`src/rtl/gray_pkg.sv`:
```
// Shared types, defaults and helpers for the Gray-code counter family.
package gray_pkg;

    localparam int unsigned GRAY_WIDTH_DEFAULT = 4;
    localparam int unsigned DIV_DEFAULT        = 1;
    localparam int unsigned GRAY_MAX_WIDTH     = 16;

    // Reference 4-bit Gray sequence indexed by binary value.
    localparam logic [3:0] GRAY4_TABLE [16] = '{
        4'h0, 4'h1, 4'h3, 4'h2, 4'h6, 4'h7, 4'h5, 4'h4,
        4'hC, 4'hD, 4'hF, 4'hE, 4'hA, 4'hB, 4'h9, 4'h8
    };

    // Reflected binary Gray encode at the widest supported width; callers
    // zero-extend narrower values and truncate the result.
    function automatic logic [GRAY_MAX_WIDTH-1:0] bin2gray(
        input logic [GRAY_MAX_WIDTH-1:0] bin
    );
        return bin ^ (bin >> 1);
    endfunction

endpackage

```
`src/rtl/gray_encode.sv`:
```
// Purely combinational binary-to-Gray encoder.
module gray_encode
    import gray_pkg::*;
#(
    parameter int unsigned WIDTH = GRAY_WIDTH_DEFAULT
) (
    input  logic [WIDTH-1:0] bin,
    output logic [WIDTH-1:0] gray
);

    // Zero-extend, encode, truncate: upper zero bits never reach the low WIDTH bits.
    always_comb begin
        gray = WIDTH'(bin2gray(GRAY_MAX_WIDTH'(bin)));
    end

endmodule

```
`src/rtl/gray_counter.sv`:
```
// Up/down counter with prescaler, synchronous load and registered Gray/binary outputs.
module gray_counter
    import gray_pkg::*;
#(
    parameter int unsigned WIDTH    = GRAY_WIDTH_DEFAULT,
    parameter int unsigned STEP_DIV = DIV_DEFAULT
) (
    input  logic             clk,
    input  logic             rst_n,
    input  logic             en,
    input  logic             up_dn,
    input  logic             load,
    input  logic [WIDTH-1:0] load_bin,
    output logic [WIDTH-1:0] gray_out,
    output logic [WIDTH-1:0] bin_out,
    output logic             upd,
    output logic             tc
);

    if (WIDTH < 2 || WIDTH > GRAY_MAX_WIDTH) begin : g_bad_width
        $error("gray_counter: WIDTH out of range 2..16");
    end
    if (STEP_DIV < 1 || STEP_DIV > 256) begin : g_bad_div
        $error("gray_counter: STEP_DIV out of range 1..256");
    end

    // Keep at least one prescaler bit so STEP_DIV=1 still elaborates cleanly.
    localparam int unsigned PW = (STEP_DIV > 1) ? $clog2(STEP_DIV) : 1;
    localparam logic [PW-1:0] PRESC_LAST = PW'(STEP_DIV - 1);

    logic [WIDTH-1:0] bin_q, bin_d;
    logic [WIDTH-1:0] gray_q, gray_d;
    logic [PW-1:0]    presc_q, presc_d;
    logic             upd_q, upd_d;
    logic             tc_q, tc_d;

    // Next-state: load beats step, step beats hold.
    always_comb begin
        bin_d   = bin_q;
        presc_d = presc_q;
        upd_d   = 1'b0;
        tc_d    = 1'b0;
        if (load) begin
            bin_d   = load_bin;
            presc_d = '0;
            upd_d   = 1'b1;
        end else if (en) begin
            if (presc_q == PRESC_LAST) begin
                presc_d = '0;
                upd_d   = 1'b1;
                if (up_dn) begin
                    bin_d = bin_q + WIDTH'(1);
                    tc_d  = (bin_q == '1);
                end else begin
                    bin_d = bin_q - WIDTH'(1);
                    tc_d  = (bin_q == '0);
                end
            end else begin
                presc_d = presc_q + PW'(1);
            end
        end
    end

    // Encode the next binary value so both registers load on the same edge.
    gray_encode #(
        .WIDTH (WIDTH)
    ) u_encode (
        .bin  (bin_d),
        .gray (gray_d)
    );

    // State and output registers, cleared asynchronously.
    always_ff @(posedge clk or negedge rst_n) begin
        if (!rst_n) begin
            bin_q   <= '0;
            gray_q  <= '0;
            presc_q <= '0;
            upd_q   <= 1'b0;
            tc_q    <= 1'b0;
        end else begin
            bin_q   <= bin_d;
            gray_q  <= gray_d;
            presc_q <= presc_d;
            upd_q   <= upd_d;
            tc_q    <= tc_d;
        end
    end

    assign bin_out  = bin_q;
    assign gray_out = gray_q;
    assign upd      = upd_q;
    assign tc       = tc_q;

endmodule

```
`config.mk`:
```
export PLATFORM = asap7
export DESIGN_NAME = gray_counter
export DESIGN_NICKNAME = d
export VERILOG_FILES = /design/src/rtl/gray_pkg.sv /design/src/rtl/gray_encode.sv /design/src/rtl/gray_counter.sv
export SDC_FILE = /design/constraint.sdc
export NUM_CORES = 1
export LEC_CHECK = 0
export BUFFER_PORTS_ARGS = -buffer_cell BUFx2_ASAP7_75t_R
export CAP_MARGIN = 5
export CORE_MARGIN = 1.2
export CORE_UTILIZATION = 45
export CORNER = WC
export CTS_CLUSTER_SIZE = 20
export DETAILED_ROUTE_END_ITERATION = 10
export PLACE_DENSITY = 0.75
export SLEW_MARGIN = 40
export SYNTH_ARGS = -nofsm -noshare
export SYNTH_HDL_FRONTEND = slang
export SYNTH_HIERARCHICAL = 1
export SYNTH_MINIMUM_KEEP_SIZE = 0
export SYNTH_SLANG_ARGS = --single-unit
```
`constraint.sdc`:
```
# times in ps, capacitances in fF
create_clock -name clk -period 410 [get_ports clk]
set_clock_uncertainty 5 [all_clocks]
set_input_delay 41 -clock clk [delete_from_list [all_inputs] [get_ports clk]]
set_output_delay 41 -clock clk [all_outputs]
set_load 0.5 [all_outputs]
```
# ---- Yosys cells after proc, flatten, opt, wreduce, memory -nomap -nowiden
# Cells that the tools add are included.
dict set report op_classes {
  n_addsub 3
  multipliers 0
  div 0
  magnitude_cmp 0
  n_eq_ne 1
  shifts 0
  mux 14
  bitwise_logic 1
  reduce_logical 2
}
# cell n
set ops {}
lappend ops {{$mux 4} 4}
lappend ops {{$mux 1} 10}
lappend ops {{$add 4x1->4 const B} 1}
lappend ops {{$eq 4x4->1 const B} 1}
lappend ops {{$logic_not 4->1} 1}
lappend ops {{$sub 4x1->4 const B} 1}
lappend ops {{$xor 4x3->4} 1}
lappend ops {{$reduce_bool 2->1} 1}
lappend ops {{$add 1x1->1 const B} 1}
dict set report totals {
  reg_bits 11
  latchBits 0
  mem_bits_rw 0
  romBits 0
  in_bits 9
  out_inout_bits 10
  wordCells 26
  memories 0
}

# ---- Logic depth before layout (Yosys ltp)
dict set report depth {
  word_depth 6
  depth_mapped 7
  ltp_nobuf 7
}

# ---- Modules after synthesis
# Netlist, hierarchy kept.
# mod n_inst cells_each area_per_inst_um2
set modules_own_cells {}
lappend modules_own_cells {gray_counter 1 48 7.261}
lappend modules_own_cells {gray_encode 1 4 0.598}

# ---- Least setup slack after synthesis
# OpenSTA, ideal clock, no wires.
dict set report synth_timing {
  kind {flip-flop to flip-flop}
  start {reg bin_q[0] (netlist: bin_out[0])}
  end {reg gray_q[2] (netlist: gray_out[2])}
  setup_ps 37.4
  arrival_time_ps 362.6
  t_required_ps 367.6
  setup_slack_ps 4.9
  path_stages_with_launch 8
  path_buffers 0
  cell_sequence {DFFASRHQNx1 -> INVx3 -> FAx1 -> XOR2x2 -> AND2x2 -> XNOR2x2 -> AO21x1 -> XOR2x1}
}
dict set report synth_via {
  elab_chain_len 6
  word_cells_on_any_way 7
  cone_classes {2 x add/sub; 4 x mux; 1 x bitwise}
}
# item line
set synth_lines {}
lappend synth_lines {{from (decl)} gray_counter.sv:31} ;# logic [WIDTH-1:0] bin_q, bin_d;
lappend synth_lines {{from (signal assigned)} gray_counter.sv:81} ;# bin_q <= bin_d;
lappend synth_lines {{$sub 4x1->4 / $add 4x1->4 (equally long branches)} {gray_counter.sv:55, gray_counter.sv:52}}
lappend synth_lines {{$mux 4 *} gray_counter.sv:51} ;# if (up_dn) begin
lappend synth_lines {{$mux 4 *} gray_counter.sv:48} ;# if (presc_q == PRESC_LAST) begin
lappend synth_lines {{$mux 4 *} gray_counter.sv:47} ;# end else if (en) begin
lappend synth_lines {{$mux 4 *} gray_counter.sv:43} ;# if (load) begin
lappend synth_lines {{net bin_d[2]} gray_counter.sv:31}
lappend synth_lines {{$xor 4x3->4 *} gray_pkg.sv:19} ;# return bin ^ (bin >> 1);
lappend synth_lines {{net gray_d[2]} gray_counter.sv:32} ;# logic [WIDTH-1:0] gray_q, gray_d;
lappend synth_lines {{to (signal assigned)} gray_counter.sv:82} ;# gray_q <= gray_d;
lappend synth_lines {{to (decl)} gray_counter.sv:32}
# Mark *: on every way through the listed nets, which the timed path passes. The rest lies on a longest branch.
# A chain may end at the register's enable or synchronous reset.

# ---- Final worst setup path
# Ends and elaborated chain as after synthesis.

==> impl_summary.md <==
Outcome
The run finished with clean final reports.

Critical path
The worst setup path is captured at a register. The critical path goes through INVx3, FAx1, XOR2x2, AND2x2, XNOR2x2, AO21x2, XOR2x1. Among cell families on the critical path, the largest total delay comes from XOR/XNOR gates.

The critical path buffer and inverter count is 1. In this run the worst setup path begins at bin_out[0]. For this run, the slowest stage of the critical path takes 109 ps. Data arrives at the worst endpoint at 423 ps. In this run the worst path has a maximum fanout of 3. The critical path's slowest cell is DFFASRHQNx1. The worst setup path category is reg2reg. The worst setup path is launched from a register. The beginning of the worst register-to-register path is bin_out[0]. The critical path data required time is 433 ps.

Clock tree
The tree is rooted in a BUFx2. The clock tree from TritonCTS is done. Clock-pin slew was measured on the worst setup and hold paths at 25 ps. No sink is reached through more buffers than the 2 on the longest clock path. The clock insertion delay at the later pin of the skew report is 55 ps. The H-tree depth is 1. Post-CTS timing repair inserted 0 buffers for setup. Buffers inserted during clock tree synthesis total 3. Counting every sink on the clock net gives 10.

Global routing
Global routing used 3.71% of the available tracks across all layers. Entering global routing, the biggest net connects 11 pins. The wire length of the first global-routing pass is 189 um.

The number of global-route vias before repair is 495. For this run the aggregate overflow at the end of global routing stands at 0.

Synthesis
After synthesis the cells add up to 7.86 sq um. The number of warnings reported in the yosys synthesis log is 33. Of the total synthesized cell area, the portion taken by full adders, half adders and majority gates is 2.60%.

Summing the areas of all and, or, nand and nor instances in the mapped netlist gives 14.1% of the synthesized area. After Yosys synthesis, XOR and XNOR cells account for 12.8% of the synthesized area. In the post-synthesis netlist, the biggest area contributors are DFFASRHQNx1 48%, XOR2x1 6.7%, AND2x2 5.6%, XNOR2x2 4.1%, INVx1 3.9%. The count of distinct cell types in the synthesized netlist is 22. Summing the areas of all compound-gate instances in the mapped netlist gives 9.65% of the synthesized area. Counting every instance in the synthesized netlist gives 52. The flip-flop and latch count after synthesis is 10. The register area share after synthesis is 48.2%. The main combinational cell family by area after synthesis is simple AND/OR/NAND/NOR gates. A synthesized cell averages 0.151 sq um. Of the post-synthesis cell area, the dominant cell type holds 48.2%. The largest area contributor in the netlist is DFFASRHQNx1.

Detailed routing
For this block, wires on M2 add up to 42 um. Wire segments on M3 add up to 47 um in the final route. For this run, design rule violations remaining after detail routing come to 0. The post-detailed-route count of antenna-violating nets is 0.

The final layout contains routed wiring with a total length of 113 um. The routed wire length per instance is 1.02 um. Summed over all nets, wire length on M4 after detailed routing comes to 12 um. In this run, the number of DRC markers left after iteration 0 of detailed routing was 1.

The via total after detailed routing is 487. After detailed routing, the number of vias per cell comes to 4.39. The length of the first detailed-routing pass in iterations is 2.

Finish
Leaving out fill and tap cells, the most frequent cell in the layout is BUFx2. The area growth from synthesis to layout is 35.1%. The repair_antennas step left the layout with diodes totalling 0.

The number of nets in the layout is 95. The post-route netlist has 53.0% of its cells at a drive strength greater than 1. The library cells used most frequently in the layout, excluding fill and tap cells, are 25 x BUFx2, 10 x DFFASRHQNx1, 10 x TIEHIx1. The layout has 106 filler cells. The area used by multi-input combinational logic is 3.09 sq um. Summing all flip-flop and latch instances after layout gives 3.79 sq um.

Power
Summing internal, switching and leakage power gives 59.9 uW. The leakage power figure is 0.0929 uW. The power density over the cells is 5650 mW/mm^2.

IR analysis of the VDD net gives a maximum drop of 1770 uV.

Timing
The accumulated negative setup slack is 0 ps. The timing-limited maximum frequency is 2500 MHz. The number of max-slew violations in the final report was 0. Setup violations remaining at the end of the flow were counted as 0. Setup repair after global routing left no endpoint under its margin. In this run the tightest slew margin relative to its limit is 77.5%. The clock period could shrink to 399 ps. For the pin with the worst max-slew slack, the measured transition is 72.1 ps. The hold violation total from the final report is 0. After layout, the worst path uses 97.4% of the clock period.

Worst hold path
The tightest min-delay check is of the in2async type.

Die
The initial core utilization is 50.7%. The floorplan step defined a die boundary enclosing 43.3 sq um. The core area is 15.5 sq um. The height of the chip is 6.58 um. In this run the core area contains 14 standard-cell rows. Pin placement for this block handled 19 I/O pins.

The chip width is 6.58 um.

Place
The number of port buffers is 18. The weighted congestion reported at the end of routability-driven placement is 0.494. Summed over all nets, the half-perimeter wirelength after detailed placement is 103 um.

Flow run
Max-cap violations in this run came to 0.
==> worst reg2reg max path: stages, from the launching register on <==
cell	delay, ps
DFFASRHQNx1	109
INVx3	24
FAx1	33
XOR2x2	56
AND2x2	29
XNOR2x2	51
AO21x2	46
XOR2x1	21
==> sequential cells by signal, summed over array words and instances (netlist names) <==
| signal | flops |
|---|---|
| bin_out | 4 |
| upd | 1 |
| tc | 1 |
| gray_out | 4 |
==> what timing repair did <==
item,in CTS,in global routing
hold buffers,1,0
gates resized for setup,0,1
endpoints found under the hold margin,10,0
setup endpoints to repair,0,2
==> kinds of logic after synthesis <==
kind of cell | after synthesis
buffers and inverters | 15
and+or+nand+nor | 12
DFF | 10
AOI/OAI and AO/OA | 7
xor gates and xnor gates | 6
adders and majority gates | 1
other | 1
==> per-layer routing <==
metal | up-vias | GRT usage, % | share of wire [%]
M6 | 0 | 0 | 0
M5 | 0 | 4.16 | 9.7
M2 | 249 | 6.31 | 37
M4 | 8 | 1.68 | 11
M3 | 26 | 6.52 | 42
M1 | 204 | - | -
M7 | - | 0 | 0
==> area by class of cell <==
| type | instances | area share [%] |
|---|---|---|
| Multi-Input combinational cell | 26 | 29.1 |
| Tie cell | 10 | 4.12 |
| Timing Repair Buffer | 22 | 15.1 |
| Tap cell | 28 | 7.69 |
| Sequential cell | 10 | 35.7 |
| Clock buffer | 3 | 2.06 |
| Inverter | 12 | 6.18 |
==> through the flow <==
stage	util [%]	hold slack, ps	setup WS, ps	area (sq um)	instances
detailed placement	66.4	42.2	3.66	10.3	107
global placement	66.4	42.0	6.47	10.3	107
CTS	68.3	0.685	4.40	10.6	111
finish	68.4	0.608	10.6	10.6	111
floorplan	-	7.75	4.95	8.25	61
global route	68.4	0.155	2.57	10.6	111
==> synthesized netlist by cell type <==
cell type     n
AO21x1        3
AND4x2        1
DFFASRHQNx1  10
AND4x1        1
NAND2x1       1
XOR2x1        3
INVx1         7
TIEHIx1       1
OR4x1         1
OR2x2         1
AND3x1        2
INVx2         1
XNOR2x2       2
XOR2x2        1
OAI21x1       1
OA22x2        1
INVx3         4
FAx1          1
AND2x2        5
BUFx2         2
OA211x2       2
BUFx6f        1
==> worst paths after layout <==
| path | endpoint | slack, ps | cells after the start |
|---|---|---|---|
| min reg2reg | tc | 157 | 2 |
| max reg2reg | gray_out[2] | 11 | 7 |
| min in group clk | upd | 26 | 2 |
| min | upd | 0.6 | 2 |
| max in group asynchronous | gray_out[0] | 378 | 2 |
| max | gray_out[2] | 11 | 7 |
==> power breakdown <==
group          total (uW)  internal [uW]  leakage [uW]  switching [uW]
Combinational        21.4           12.2        0.0656            9.11
Sequential           26.4           24.3        0.0244            2.13
Clock                12.1           5.82       0.00283            6.26
Total                59.9           42.3        0.0929            17.5
Power figures use the tool's default switching activity.
